File: src/rtl/vga_console_pkg.sv
// Shared constants, control codes and state types for the VGA text console write path.
package vga_console_pkg;

    localparam int unsigned COLS_DEFAULT       = 80;
    localparam int unsigned ROWS_DEFAULT       = 60;
    localparam logic [7:0]  BLANK_CHAR_DEFAULT = 8'h20;

    localparam logic [7:0] CH_BS = 8'h08;
    localparam logic [7:0] CH_LF = 8'h0A;
    localparam logic [7:0] CH_FF = 8'h0C;
    localparam logic [7:0] CH_CR = 8'h0D;

    localparam logic [10:0] BLANK_WORD = {3'b000, BLANK_CHAR_DEFAULT};

    typedef enum logic [1:0] {
        IDLE,
        CLR_LINE,
        CLR_SCREEN
    } console_state_e;

    typedef enum logic [2:0] {
        CUR_NONE,
        CUR_ADV,
        CUR_NL,
        CUR_CR,
        CUR_BS,
        CUR_HOME
    } cursor_cmd_e;

    function automatic logic [10:0] blank_word(input logic [7:0] blank_char);
        return {3'b000, blank_char};
    endfunction

endpackage

File: src/rtl/vga_cursor.sv
// Text cursor position register: advance with wrap, newline, carriage return,
// backspace within the line, and home.
module vga_cursor
    import vga_console_pkg::*;
#(
    parameter int unsigned COLS = COLS_DEFAULT,
    parameter int unsigned ROWS = ROWS_DEFAULT
) (
    input  logic        clk,
    input  logic        reset,
    input  cursor_cmd_e i_cmd,
    output logic [6:0]  o_col,
    output logic [5:0]  o_row
);

    localparam logic [6:0] LAST_COL = 7'(COLS - 1);
    localparam logic [5:0] LAST_ROW = 6'(ROWS - 1);

    logic [6:0] r_col;
    logic [5:0] r_row;
    logic [5:0] w_row_inc;

    assign w_row_inc = (r_row == LAST_ROW) ? '0 : r_row + 6'd1;

    always_ff @(posedge clk or posedge reset) begin
        if (reset) begin
            r_col <= '0;
            r_row <= '0;
        end else begin
            case (i_cmd)
                CUR_ADV: begin
                    if (r_col == LAST_COL) begin
                        r_col <= '0;
                        r_row <= w_row_inc;
                    end else begin
                        r_col <= r_col + 7'd1;
                    end
                end
                CUR_NL: begin
                    r_col <= '0;
                    r_row <= w_row_inc;
                end
                CUR_CR: r_col <= '0;
                // Backspace never retreats onto the previous row.
                CUR_BS: if (r_col != '0) r_col <= r_col - 7'd1;
                CUR_HOME: begin
                    r_col <= '0;
                    r_row <= '0;
                end
                default: ;
            endcase
        end
    end

    assign o_col = r_col;
    assign o_row = r_row;

endmodule

File: src/rtl/vga_text_console.sv
// Character-stream front end for the text VRAM: interprets control codes, tracks
// the cursor and streams blank words for line and screen clears.
module vga_text_console
    import vga_console_pkg::*;
#(
    parameter int unsigned COLS       = COLS_DEFAULT,
    parameter int unsigned ROWS       = ROWS_DEFAULT,
    parameter logic [7:0]  BLANK_CHAR = BLANK_CHAR_DEFAULT
) (
    input  logic        clk,
    input  logic        reset,
    input  logic        ch_valid,
    output logic        ch_ready,
    input  logic [7:0]  ch_data,
    input  logic [2:0]  ch_color,
    output logic        vram_we,
    output logic [12:0] vram_waddr,
    output logic [10:0] vram_wdata,
    output logic [6:0]  cursor_col,
    output logic [5:0]  cursor_row,
    output logic        busy
);

    localparam logic [6:0]  LAST_COL = 7'(COLS - 1);
    localparam logic [5:0]  LAST_ROW = 6'(ROWS - 1);
    localparam logic [10:0] W_BLANK  = blank_word(BLANK_CHAR);

    console_state_e r_state, w_state_nxt;
    logic [6:0]     r_clr_col, w_clr_col_nxt;
    logic [5:0]     r_clr_row, w_clr_row_nxt;
    logic           r_clr_done, w_clr_done_nxt;
    logic           r_we, w_we_nxt;
    logic [12:0]    r_waddr, w_waddr_nxt;
    logic [10:0]    r_wdata, w_wdata_nxt;
    logic           r_busy;
    cursor_cmd_e    w_cmd;
    logic [6:0]     w_cur_col;
    logic [5:0]     w_cur_row;

    vga_cursor #(
        .COLS (COLS),
        .ROWS (ROWS)
    ) u_cursor (
        .clk   (clk),
        .reset (reset),
        .i_cmd (w_cmd),
        .o_col (w_cur_col),
        .o_row (w_cur_row)
    );

    assign ch_ready = (r_state == IDLE);

    always_comb begin
        w_state_nxt    = r_state;
        w_clr_col_nxt  = r_clr_col;
        w_clr_row_nxt  = r_clr_row;
        w_clr_done_nxt = r_clr_done;
        w_we_nxt       = 1'b0;
        w_waddr_nxt    = r_waddr;
        w_wdata_nxt    = r_wdata;
        w_cmd          = CUR_NONE;
        case (r_state)
            IDLE: begin
                if (ch_valid) begin
                    case (ch_data)
                        CH_LF: begin
                            w_cmd          = CUR_NL;
                            w_state_nxt    = CLR_LINE;
                            w_clr_col_nxt  = '0;
                            w_clr_done_nxt = 1'b0;
                        end
                        CH_CR: w_cmd = CUR_CR;
                        CH_BS: begin
                            if (w_cur_col != '0) begin
                                w_cmd       = CUR_BS;
                                w_we_nxt    = 1'b1;
                                w_waddr_nxt = {w_cur_row, w_cur_col - 7'd1};
                                w_wdata_nxt = W_BLANK;
                            end
                        end
                        CH_FF: begin
                            w_cmd          = CUR_HOME;
                            w_state_nxt    = CLR_SCREEN;
                            w_clr_col_nxt  = '0;
                            w_clr_row_nxt  = '0;
                            w_clr_done_nxt = 1'b0;
                        end
                        default: begin
                            w_cmd       = CUR_ADV;
                            w_we_nxt    = 1'b1;
                            w_waddr_nxt = {w_cur_row, w_cur_col};
                            w_wdata_nxt = {ch_color, ch_data};
                            if (w_cur_col == LAST_COL) begin
                                w_state_nxt    = CLR_LINE;
                                w_clr_col_nxt  = '0;
                                w_clr_done_nxt = 1'b0;
                            end
                        end
                    endcase
                end
            end
            // Cursor row already points at the new line when this state is entered.
            CLR_LINE: begin
                if (r_clr_done) begin
                    w_state_nxt = IDLE;
                end else begin
                    w_we_nxt    = 1'b1;
                    w_waddr_nxt = {w_cur_row, r_clr_col};
                    w_wdata_nxt = W_BLANK;
                    if (r_clr_col == LAST_COL) w_clr_done_nxt = 1'b1;
                    else                       w_clr_col_nxt  = r_clr_col + 7'd1;
                end
            end
            CLR_SCREEN: begin
                if (r_clr_done) begin
                    w_state_nxt = IDLE;
                end else begin
                    w_we_nxt    = 1'b1;
                    w_waddr_nxt = {r_clr_row, r_clr_col};
                    w_wdata_nxt = W_BLANK;
                    if (r_clr_col == LAST_COL) begin
                        w_clr_col_nxt = '0;
                        if (r_clr_row == LAST_ROW) w_clr_done_nxt = 1'b1;
                        else                       w_clr_row_nxt  = r_clr_row + 6'd1;
                    end else begin
                        w_clr_col_nxt = r_clr_col + 7'd1;
                    end
                end
            end
            default: w_state_nxt = IDLE;
        endcase
    end

    always_ff @(posedge clk or posedge reset) begin
        if (reset) begin
            r_state    <= CLR_SCREEN;
            r_clr_col  <= '0;
            r_clr_row  <= '0;
            r_clr_done <= 1'b0;
            r_we       <= 1'b0;
            r_waddr    <= '0;
            r_wdata    <= '0;
            r_busy     <= 1'b1;
        end else begin
            r_state    <= w_state_nxt;
            r_clr_col  <= w_clr_col_nxt;
            r_clr_row  <= w_clr_row_nxt;
            r_clr_done <= w_clr_done_nxt;
            r_we       <= w_we_nxt;
            r_waddr    <= w_waddr_nxt;
            r_wdata    <= w_wdata_nxt;
            r_busy     <= (w_state_nxt != IDLE);
        end
    end

    assign vram_we    = r_we;
    assign vram_waddr = r_waddr;
    assign vram_wdata = r_wdata;
    assign cursor_col = w_cur_col;
    assign cursor_row = w_cur_row;
    assign busy       = r_busy;

endmodule

File: config.mk
export PLATFORM = ihp-sg13g2
export DESIGN_NAME = vga_text_console
export DESIGN_NICKNAME = d
export VERILOG_FILES = /design/src/rtl/vga_console_pkg.sv /design/src/rtl/vga_cursor.sv /design/src/rtl/vga_text_console.sv
export SDC_FILE = /design/constraint.sdc
export NUM_CORES = 1
export LEC_CHECK = 0
export BUFFER_PORTS_ARGS = -buffer_cell sg13g2_buf_4
export CORE_MARGIN = 20
export CORE_UTILIZATION = 62
export DETAILED_ROUTE_END_ITERATION = 8
export PLACE_DENSITY = 0.87
export SETUP_SLACK_MARGIN = 0.15
export SLEW_MARGIN = 20
export SYNTH_ARGS = -nofsm -noshare
export SYNTH_HDL_FRONTEND = slang
export SYNTH_SLANG_ARGS = --single-unit
File: constraint.sdc
create_clock -name clk -period 1.9 [get_ports clk]
set_input_delay 0.19 -clock clk [delete_from_list [all_inputs] [get_ports clk]]
set_output_delay 0.19 -clock clk [all_outputs]
set_load 0.05 [all_outputs]
==> impl_metrics.env, run 1 <==
export IMPL_critPathLaunch="r_clr_col[1]$_DFFE_PP0P_"
export IMPL_io_buffers=53
export IMPL_holdWs_ns=0.2101
export IMPL_yosys_warnings=1
export IMPL_gp_congestion=0.4802
export IMPL_fin_crit_sh_pct=82.25
export IMPL_globalRouteTotalUtil_pct=8.832
export IMPL_synth_top_area_cell="dfrbpq_1"
export IMPL_power_frac_clock_pct=13.2
export IMPL_critPathCaptureType="register"
export IMPL_p_sw_uw=875.9
export IMPL_die_area_um2=20140
export IMPL_postCtsSetupBuffers=0
export IMPL_drv_fanout=0
export IMPL_grt_pass1_vias=3126
export IMPL_ios=54
export IMPL_cts_resized=0
export IMPL_skew_ns=0.01291
export IMPL_r2r_start="r_clr_col[1]$_DFFE_PP0P_"
export IMPL_ctsRootBufferMaster="buf_4"
export IMPL_tap_cells=0
export IMPL_p_comb_share_pct=27.1
export IMPL_grt_max_degree=9
export IMPL_reg2reg_depth=7
export IMPL_arrival_ns=1.69
export IMPL_period_minus_slack_ns=1.563
export IMPL_drv_slew=0
export IMPL_status="finished clean"
export IMPL_clock_path_buffers=2
export IMPL_yosysSeqAreaShare_pct=41.83
export IMPL_syn_avg_cell_area_um2=16.02
export IMPL_yosys_register_bits=55
export IMPL_route_detailed_drc=0
export IMPL_synth_top_area_share_pct=41.83
export IMPL_place_hpwl_um=10260
export IMPL_maxCapViolCount=0
export IMPL_r2r_end="r_clr_row[3]$_DFFE_PP0P_"
export IMPL_startpoint_type="register"
export IMPL_p_leak_nw=216.8
export IMPL_synth_area_leaders="dfrbpq_1 42%, mux2_1 8.7%, o21ai_1 3.5%"
export IMPL_cts_tree="done"
export IMPL_worstSetupPathType="register to register"
export IMPL_critPathMaxFanout=8
export IMPL_drive_gt1_share_pct=14.74
export IMPL_seq_power_share_pct=59.7
export IMPL_antenna_found_initial=0
export IMPL_hold_violations=0
export IMPL_wl_metal2_um=6693
export IMPL_num_antenna_cells=0
export IMPL_synth_most_common_cell="dfrbpq_1"
export IMPL_hold_depth=3
export IMPL_wirelength_um=12930
export IMPL_clkTransAtPathRegs_ns=0.06
export IMPL_ys_flop_type="dfrbpq_1"
export IMPL_numClockSinks=55
export IMPL_rsz0062_at_grt="no"
export IMPL_tightest_slew_ns=0.4135
export IMPL_rrSetupSlack_ns=0.34
export IMPL_die_height_um=141.9
export IMPL_drt_iter0_markers=282
export IMPL_die_w_um=141.9
export IMPL_clk_latency_ns=0.24
export IMPL_hp_start="ch_data[4]"
export IMPL_routed_via_count=3250
export IMPL_setup_violations=0
export IMPL_synth_distinct_cells=32
export IMPL_wl_per_cell_um=27.63
export IMPL_syn_area_um2=6441
export IMPL_ant_nets=0
export IMPL_cts_hold_buf=0
export IMPL_sw_frac_of_total_pct=27.76
export IMPL_ir_drop_mv=6.032
export IMPL_setup_tns_ns=0
export IMPL_area_growth_pct=11.52
export IMPL_htree_levels=3
export IMPL_start_util_pct=64.40
export IMPL_num_nets_final=483
export IMPL_powerDensity_nw_per_um2=439.3
export IMPL_numCtsBuffers=9
export IMPL_dr_pass1_iters=4
export IMPL_syn_nets=416
export IMPL_hold_path_endpoint="vram_wdata[4]$_DFFE_PP0P_"
export IMPL_rows=26
export IMPL_intPower_mw=2.279
export IMPL_max_freq_ghz=0.6399
export IMPL_min_path_type="input port to register"
export IMPL_syn_inst=402
export IMPL_core_um2=10000
export IMPL_dr_wl_metal3_um=5661
export IMPL_route_metal4_wl_um=575
export IMPL_synthTopCellsByCount="55 x dfrbpq_1, 31 x mux2_1, 27 x nand2_1"
export IMPL_cp_required_ns=2.03
export IMPL_viasPerCell=6.944
export IMPL_overflow=0
export IMPL_grt_pass1_wl_um=20280
export IMPL_slew_headroom_pct=83.51
[area by class of cell]
cell class | count | area [um^2]
Multi-Input combinational cell | 279 | 3112
Fill cell | 470 | 2818
Sequential cell | 55 | 2694
Timing Repair Buffer | 98 | 1100
Inverter | 26 | 141.5
Clock buffer | 9 | 130.6
Clock inverter | 1 | 5.443
[cells by family after synthesis]
logic type / Yosys count / share of synthesized area, %
flip-flops: 55 / 41.83
XOR/XNOR: 7 / 1.578
AND/OR/NAND/NOR: 167 / 25.64
AO/OA/AOI/OAI: 74 / 12.36
buffers and inverters: 68 / 9.860
multiplexers: 31 / 8.733
[flip-flops by register name, indices dropped and copies added, names as in the netlist]
| name | count |
|---|---|
| vram_we | 1 |
| vram_wdata | 11 |
| r_clr_done | 1 |
| r_clr_row | 6 |
| u_cursor.o_row | 6 |
| vram_waddr | 13 |
| r_state | 2 |
| u_cursor.o_col | 7 |
| r_clr_col | 7 |
| busy | 1 |
[layer usage]
metal | track usage (%) | up-vias
Metal3 | 13.46 | 126
Metal2 | 22.83 | 1523
Metal1 | - | 1599
Metal4 | 0.2114 | 2
Metal5 | 0 | -
[power groups by stage]
stage | registers [mW] | logic, mW | clock network, mW
2_1_floorplan | 2.05 | 0.475 | 0
3_3_place_gp | 1.90 | 0.830 | 0
3_5_place_dp | 1.91 | 0.848 | 0
4_1_cts | 1.88 | 0.854 | 0.424
5_1_grt | 1.90 | 0.917 | 0.461
6_report | 1.88 | 0.856 | 0.417
[worst max-delay path, stage by stage, from the launching register on]
cell and delay [ns]:
dfrbpq_1 0.26, and4_1 0.30, nand3_1 0.27, o21ai_1 0.16, buf_2 0.14, buf_1 0.10, nand3_1 0.08, a21o_1 0.14
[stage by stage]
| step | util (%) | instance area, um^2 | setup WS (ns) | instances | power [mW] |
|---|---|---|---|---|---|
| 6_report | 71.83 | 7183 | 0.3373 | 468 | 3.155 |
| 5_1_grt | 71.83 | 7183 | 0.1910 | 468 | 3.276 |
| 4_1_cts | 71.59 | 7160 | 0.2928 | 465 | 3.162 |
| 3_5_place_dp | 70.23 | 7024 | 0.2854 | 455 | 2.753 |
| 3_3_place_gp | 70.23 | 7024 | 0.3239 | 455 | 2.727 |
| 2_1_floorplan | - | 6441 | 0.4401 | 402 | 2.521 |
[how the worst max path moves through the flow]
| stage | end | cells past startpoint |
|---|---|---|
| global route | r_clr_col[3]$_DFFE_PP0P_ | 6 |
| detailed placement | vram_waddr[9]$_DFFE_PP0P_ | 7 |
| global placement | vram_waddr[7]$_DFFE_PP0P_ | 7 |
| finish | r_clr_row[3]$_DFFE_PP0P_ | 7 |
| floorplan | vram_waddr[10]$_DFFE_PP0P_ | 9 |
| CTS | r_clr_row[5]$_DFFE_PP0P_ | 5 |
[cells in the final DEF, fill, tap and decap left out, drive strengths merged]
master / n
a21o: 13
a21oi: 16
a221oi: 10
a22oi: 10
and2: 12
and3: 8
and4: 3
buf: 107
dfrbpq: 55
inv: 27
mux2: 31
nand2: 27
nand2b: 13
nand3: 20
nand3b: 3
nand4: 10
nor2: 19
nor2b: 3
nor3: 12
nor4: 17
o21ai: 25
or2: 3
or3: 10
or4: 7
xnor2: 6
xor2: 1
(Power assumes the default switching activity.)
==> inputs of run 2 (changes only) <==
--- a/config.mk
+++ b/config.mk
@@ -7,9 +7,9 @@
 export LEC_CHECK = 0
 export BUFFER_PORTS_ARGS = -buffer_cell sg13g2_buf_4
 export CORE_MARGIN = 20
-export CORE_UTILIZATION = 62
+export CORE_UTILIZATION = 58
 export DETAILED_ROUTE_END_ITERATION = 8
-export PLACE_DENSITY = 0.87
+export PLACE_DENSITY = 0.82
 export SETUP_SLACK_MARGIN = 0.15
 export SLEW_MARGIN = 20
 export SYNTH_ARGS = -nofsm -noshare
==> constraint.sdc (replaced) <==
create_clock -name clk -period 1.57 [get_ports clk]
set_input_delay 0.157 -clock clk [delete_from_list [all_inputs] [get_ports clk]]
set_output_delay 0.157 -clock clk [all_outputs]
set_load 0.05 [all_outputs]
==> run 2 against run 1 <==
  * Total power up 25%
  * Clock skew down 0.0043 ns
  * Sequential cell count unchanged
  * Routed wire length up 8.5%
  * Register-to-register slack worse by 0.12 ns
==> impl_metrics.env, run 2 (synthesis results as in run 1) <==
export IMPL_wl_metal2_um=6993
export IMPL_drv_slew=0
export IMPL_routed_via_count=3357
export IMPL_num_nets_final=504
export IMPL_cp_required_ns=1.69
export IMPL_ant_nets=0
export IMPL_largest_reg_flops=13
export IMPL_setup_tns_ns=0
export IMPL_htree_levels=3
export IMPL_die_area_um2=21140
export IMPL_cp_cell_sequence="nor4_2 > nand3_1 > a221oi_1 > buf_2 > buf_2 > or3_1 > a21o_1"
export IMPL_min_path_type="input port to register"
export IMPL_core_um2=10730
export IMPL_finalPower_mw=3.949
export IMPL_p_leak_nw=246.3
export IMPL_clock_path_buffers=2
export IMPL_dr_wl_metal3_um=6198
export IMPL_cp_num_buf_inv=2
export IMPL_overflow=0
export IMPL_maxCapViolCount=0
export IMPL_drv_fanout=0
export IMPL_crit_top_cell="buf_2"
export IMPL_worst_slack_ns=0.2157
export IMPL_ir_drop_mv=8.680
export IMPL_gp_congestion=0.5190
export IMPL_fillers=512
export IMPL_critPathMaxFanout=7
export IMPL_worstSetupPathType="register to register"
export IMPL_max_freq_ghz=0.7384
export IMPL_ios=54
export IMPL_wirelength_um=14040
export IMPL_final_area_um2=7508
export IMPL_setup_violations=0
export IMPL_place_ws_ns=0.07531
export IMPL_cts_tree="done"
export IMPL_numCtsBuffers=9
export IMPL_powerDensity_nw_per_um2=526.0
export IMPL_layout_common_cells="63 x buf_4, 56 x buf_1, 51 x dfrbpq_1"
export IMPL_place_hpwl_um=10830
export IMPL_rsz0062_at_grt="yes"
export IMPL_hold_violations=0
export IMPL_fin_crit_sh_pct=86.26
export IMPL_critPathTopFamily="simple AND/OR/NAND/NOR gates"
export IMPL_arrival_ns=1.48
export IMPL_numClockSinks=55
export IMPL_dr_pass1_iters=4
export IMPL_die_height_um=145.4
export IMPL_antenna_found_initial=0
export IMPL_wl_per_cell_um=28.35
export IMPL_drt_iter0_markers=358
export IMPL_status="finished clean"
export IMPL_route_detailed_drc=0
export IMPL_drive_gt1_share_pct=18.79
export IMPL_startpoint_type="register"
export IMPL_grt_pass1_wl_um=21100
export IMPL_grt_pass1_vias=3193
export IMPL_tightest_slew_ns=0.3368
export IMPL_clk_latency_ns=0.24
export IMPL_register_area_um2=2702
export IMPL_route_metal4_wl_um=780
export IMPL_clkTransAtPathRegs_ns=0.06
export IMPL_num_antenna_cells=0
export IMPL_max_stage_delay_ns=0.22
export IMPL_slew_headroom_pct=86.57
export IMPL_rows=27
export IMPL_start_util_pct=60.04
export IMPL_place_area_um2=7176
export IMPL_io_buffers=53
export IMPL_period_minus_slack_ns=1.354
export IMPL_ctsRootBufferMaster="buf_4"
export IMPL_multi_input_comb_area_um2=3159
export IMPL_tap_cells=0
export IMPL_final_common_cell="buf_4"
export IMPL_area_growth_pct=16.56
export IMPL_viasPerCell=6.782
export IMPL_crit_slowest_cell="dfrbpq_2"
export IMPL_skew_ns=0.008653
export IMPL_grt_max_degree=9
export IMPL_critPathCaptureType="register"
export IMPL_globalRouteTotalUtil_pct=8.723
export IMPL_die_w_um=145.4
run 2: worst paths after layout:
kind / start / end / slack (ns) / cells past startpoint
setup / recovery: u_cursor.o_col[3]$_DFFE_PP0P_ / u_cursor.o_row[4]$_DFFE_PP0P_ / 0.22 / 7
hold / removal: ch_data[7] / vram_wdata[7]$_DFFE_PP0P_ / 0.16 / 3
setup reg to reg: u_cursor.o_col[3]$_DFFE_PP0P_ / u_cursor.o_row[4]$_DFFE_PP0P_ / 0.22 / 7
hold reg to reg: vram_wdata[7]$_DFFE_PP0P_ / vram_wdata[7]$_DFFE_PP0P_ / 0.32 / 1
max in group asynchronous: reset / u_cursor.o_row[0]$_DFFE_PP0P_ / 0.83 / 4
min in group asynchronous: reset / vram_wdata[10]$_DFFE_PP0P_ / 0.27 / 2
run 2: where the power goes:
| part | switching, mW | internal [mW] |
|---|---|---|
| Clock | 0.318 | 0.257 |
| Sequential | 0.139 | 2.14 |
| Combinational | 0.652 | 0.442 |
| Total | 1.11 | 2.84 |
run 2: worst register-to-register path: stages (launching register included):
cell and delay [ns]:
dfrbpq_2 0.22, nor4_2 0.21, nand3_1 0.14, a221oi_1 0.21, buf_2 0.15, buf_2 0.12
or3_1 0.10, a21o_1 0.10
run 2: repair_timing:
| action | in CTS | in global routing |
|---|---|---|
| gates resized for setup | 2 | 10 |
| pin swaps | 1 | 6 |
| setup buffers | 1 | 11 |
| hold buffers | 0 | 0 |
| setup endpoints to repair | 3 | 23 |
| endpoints found under the hold margin | 0 | 0 |
run 2: cell type report:
| type | count | area share [%] |
|---|---|---|
| clock buffers | 15 | 2.320 |
| clock inverters | 1 | 0.07250 |
| inverters | 26 | 1.885 |
| multi-input cells | 279 | 42.07 |
| flip-flops and latches | 55 | 35.98 |
| repair buffers | 119 | 17.67 |
run 2: layer usage:
layer	vias to the layer above	GRT usage, %	part of all wire [%]
Metal5	-	0	0.44
Metal4	8	0.2608	5.6
Metal3	158	13.68	44
Metal2	1542	22.01	50
Metal1	1649	-	-
run 2: through the flow:
step	instances	hold WS, ns	util (%)
floorplan	402	0.2924	-
global placement	467	0.3024	66.89
detailed placement	467	0.3041	66.89
CTS	484	0.1430	68.66
global route	495	0.1189	69.98
finish	495	0.1615	69.98
==> inputs of run 3 (changes only) <==
--- a/config.mk
+++ b/config.mk
@@ -6,10 +6,13 @@
 export NUM_CORES = 1
 export LEC_CHECK = 0
 export BUFFER_PORTS_ARGS = -buffer_cell sg13g2_buf_4
+export CELL_PAD_IN_SITES_DETAIL_PLACEMENT = 1
+export CELL_PAD_IN_SITES_GLOBAL_PLACEMENT = 2
 export CORE_MARGIN = 20
-export CORE_UTILIZATION = 58
+export CORE_UTILIZATION = 39
 export DETAILED_ROUTE_END_ITERATION = 8
-export PLACE_DENSITY = 0.82
+export MAX_ROUTING_LAYER = Metal4
+export PLACE_DENSITY_LB_ADDON = 0.1
 export SETUP_SLACK_MARGIN = 0.15
 export SLEW_MARGIN = 20
 export SYNTH_ARGS = -nofsm -noshare
==> run 3 against run 2 <==
  * Sequential cell count did not move
  * Worst hold slack improved by 0.012 ns
  * Cell area rose by 0.31%
  * Sequential power barely moved
  * Maximum frequency rose by 0.99%
  * Core utilization fell by 23 points
  * Total power rose by 0.33%
  * Clock-buffer cell count did not move
  * Register-to-register slack barely moved
  * Critical path depth did not move
  * Critical path type unchanged
==> impl_metrics.env, run 3 (synthesis results as in run 1) <==
export IMPL_drv_slew=0
export IMPL_power_frac_clock_pct=15.0
export IMPL_largest_reg_flops=13
export IMPL_gp_congestion=0.5801
export IMPL_tightest_slew_ns=0.3375
export IMPL_ctsRootBufferMaster="buf_4"
export IMPL_drive_gt1_share_pct=18.00
export IMPL_viasPerCell=6.470
export IMPL_p_comb_share_pct=27.4
export IMPL_die_w_um=168.5
export IMPL_cp_cell_sequence="nor4_2 > a21o_1 > a221oi_1 > nor2_1 > buf_8 > buf_4 > mux2_1"
export IMPL_numClockSinks=55
export IMPL_grt_max_degree=9
export IMPL_ios=54
export IMPL_place_hpwl_um=11740
export IMPL_setup_violations=0
export IMPL_wl_per_cell_um=29.66
export IMPL_multi_input_comb_area_um2=3133
export IMPL_max_stage_delay_ns=0.23
export IMPL_antenna_found_initial=0
export IMPL_skew_ns=0.006470
export IMPL_ant_nets=0
export IMPL_die_area_um2=28400
export IMPL_tap_cells=0
export IMPL_clkTransAtPathRegs_ns=0.06
export IMPL_fin_crit_sh_pct=85.42
export IMPL_route_detailed_drc=0
export IMPL_utilization_pct=47.11
export IMPL_route_metal4_wl_um=257
export IMPL_critPathMaxFanout=8
export IMPL_overflow=0
export IMPL_drv_fanout=0
export IMPL_critPathTopFamily="simple AND/OR/NAND/NOR gates"
export IMPL_powerDensity_nw_per_um2=526.0
export IMPL_arrival_ns=1.47
export IMPL_sw_frac_of_total_pct=28.45
export IMPL_hold_violations=0
export IMPL_crit_slowest_cell="dfrbpq_2"
export IMPL_fillers=1123
export IMPL_start_util_pct=40.29
export IMPL_routed_via_count=3235
export IMPL_dr_pass1_iters=4
export IMPL_grt_pass1_vias=3485
export IMPL_cp_required_ns=1.70
export IMPL_cts_tree="done"
export IMPL_cts_hold_buf=0
export IMPL_num_nets_final=509
export IMPL_finalPower_mw=3.962
export IMPL_globalRouteTotalUtil_pct=10.00
export IMPL_wirelength_um=14830
export IMPL_p_leak_nw=522.1
export IMPL_worstSetupPathType="register to register"
export IMPL_period_minus_slack_ns=1.341
export IMPL_ir_drop_mv=13.27
export IMPL_area_growth_pct=16.93
export IMPL_io_buffers=53
export IMPL_critPathCaptureType="register"
export IMPL_register_area_um2=2702
export IMPL_final_common_cell="buf_4"
export IMPL_slew_headroom_pct=86.54
export IMPL_die_height_um=168.5
export IMPL_num_antenna_cells=0
export IMPL_htree_levels=3
export IMPL_dr_wl_metal3_um=6621
export IMPL_rsz0062_at_grt="no"
export IMPL_max_freq_ghz=0.7457
export IMPL_core_um2=15990
export IMPL_p_sw_mw=1.127
export IMPL_status="finished clean"
export IMPL_seq_power_share_pct=57.6
export IMPL_intPower_mw=2.834
export IMPL_grt_pass1_wl_um=23260
export IMPL_rows=33
export IMPL_wl_metal2_um=7949
export IMPL_clock_path_buffers=2
export IMPL_numCtsBuffers=9
export IMPL_startpoint_type="register"
export IMPL_clk_latency_ns=0.24
export IMPL_setup_tns_ns=0
export IMPL_layout_common_cells="68 x buf_4, 61 x buf_1, 51 x dfrbpq_1"
export IMPL_cp_num_buf_inv=2
export IMPL_drt_iter0_markers=185
export IMPL_min_path_type="input port to register"
export IMPL_maxCapViolCount=0
[run 3: cell count changes in the layout (fill, tap and decap cells not counted), sizes merged]
cell / before / now
buf: 134 / 139
[run 3: worst reg2reg max path, delay by kind of cell, from the launching register on]
family                 cells  stage delay, ns
buffers and inverters      2            0.23
AO/OA/AOI/OAI              2            0.28
flip-flops                 1            0.23
multiplexers               1            0.17
AND/OR/NAND/NOR            2            0.31
[run 3: layout make-up]
class                   count  share of cell area, %
clock inverters             1                0.07227
clock buffers              15                  2.313
repair buffers            124                  18.26
multi-input cells         279                  41.60
inverters                  26                  1.879
flip-flops and latches     55                  35.87
[run 3: final timing paths]
| check | start | end | slack [ns] | cells past startpoint |
|---|---|---|---|---|
| max | u_cursor.o_col[3]$_DFFE_PP0P_ | vram_waddr[5]$_DFFE_PP0P_ | 0.23 | 7 |
| min in group asynchronous | reset | vram_waddr[7]$_DFFE_PP0P_ | 0.30 | 2 |
| min reg2reg | vram_wdata[0]$_DFFE_PP0P_ | vram_wdata[0]$_DFFE_PP0P_ | 0.32 | 1 |
| min | ch_data[6] | vram_wdata[6]$_DFFE_PP0P_ | 0.17 | 3 |
| max in group asynchronous | reset | vram_wdata[3]$_DFFE_PP0P_ | 0.87 | 4 |
| max reg2reg | u_cursor.o_col[3]$_DFFE_PP0P_ | vram_waddr[5]$_DFFE_PP0P_ | 0.23 | 7 |
[run 3: per-stage QoR]
| stage | std cells | hold slack [ns] | instance area, um^2 | worst slack, ns |
|---|---|---|---|---|
| finish | 500 | 0.1735 | 7532 | 0.2290 |
| global route | 500 | 0.1507 | 7532 | 0.1568 |
| floorplan | 402 | 0.2924 | 6447 | 0.1519 |
| detailed placement | 475 | 0.3053 | 7225 | 0.1011 |
| global placement | 475 | 0.3031 | 7225 | 0.1264 |
| CTS | 491 | 0.1614 | 7406 | 0.1536 |
[run 3: power by group through the flow]
stage	clock (mW)	combinational, mW	sequential [mW]
2_1_floorplan	0	0.575	2.48
3_5_place_dp	0	1.07	2.31
4_1_cts	0.614	1.08	2.28
6_report	0.595	1.09	2.28
5_1_grt	0.667	1.18	2.30
3_3_place_gp	0	1.06	2.31
[run 3: routing by layer]
layer	part of all wire (%)	vias to the layer above	GRT usage, %
Metal5	0	-	-
Metal2	54	1515	18.31
Metal4	1.7	0	0
Metal1	-	1669	-
Metal3	45	51	11.28
[run 3: repair_timing]
| action | in CTS | in global routing |
|---|---|---|
| gates resized for setup | 1 | 9 |
| setup endpoints to repair | 3 | 39 |
| pin swaps | 0 | 6 |
| setup buffers | 0 | 9 |
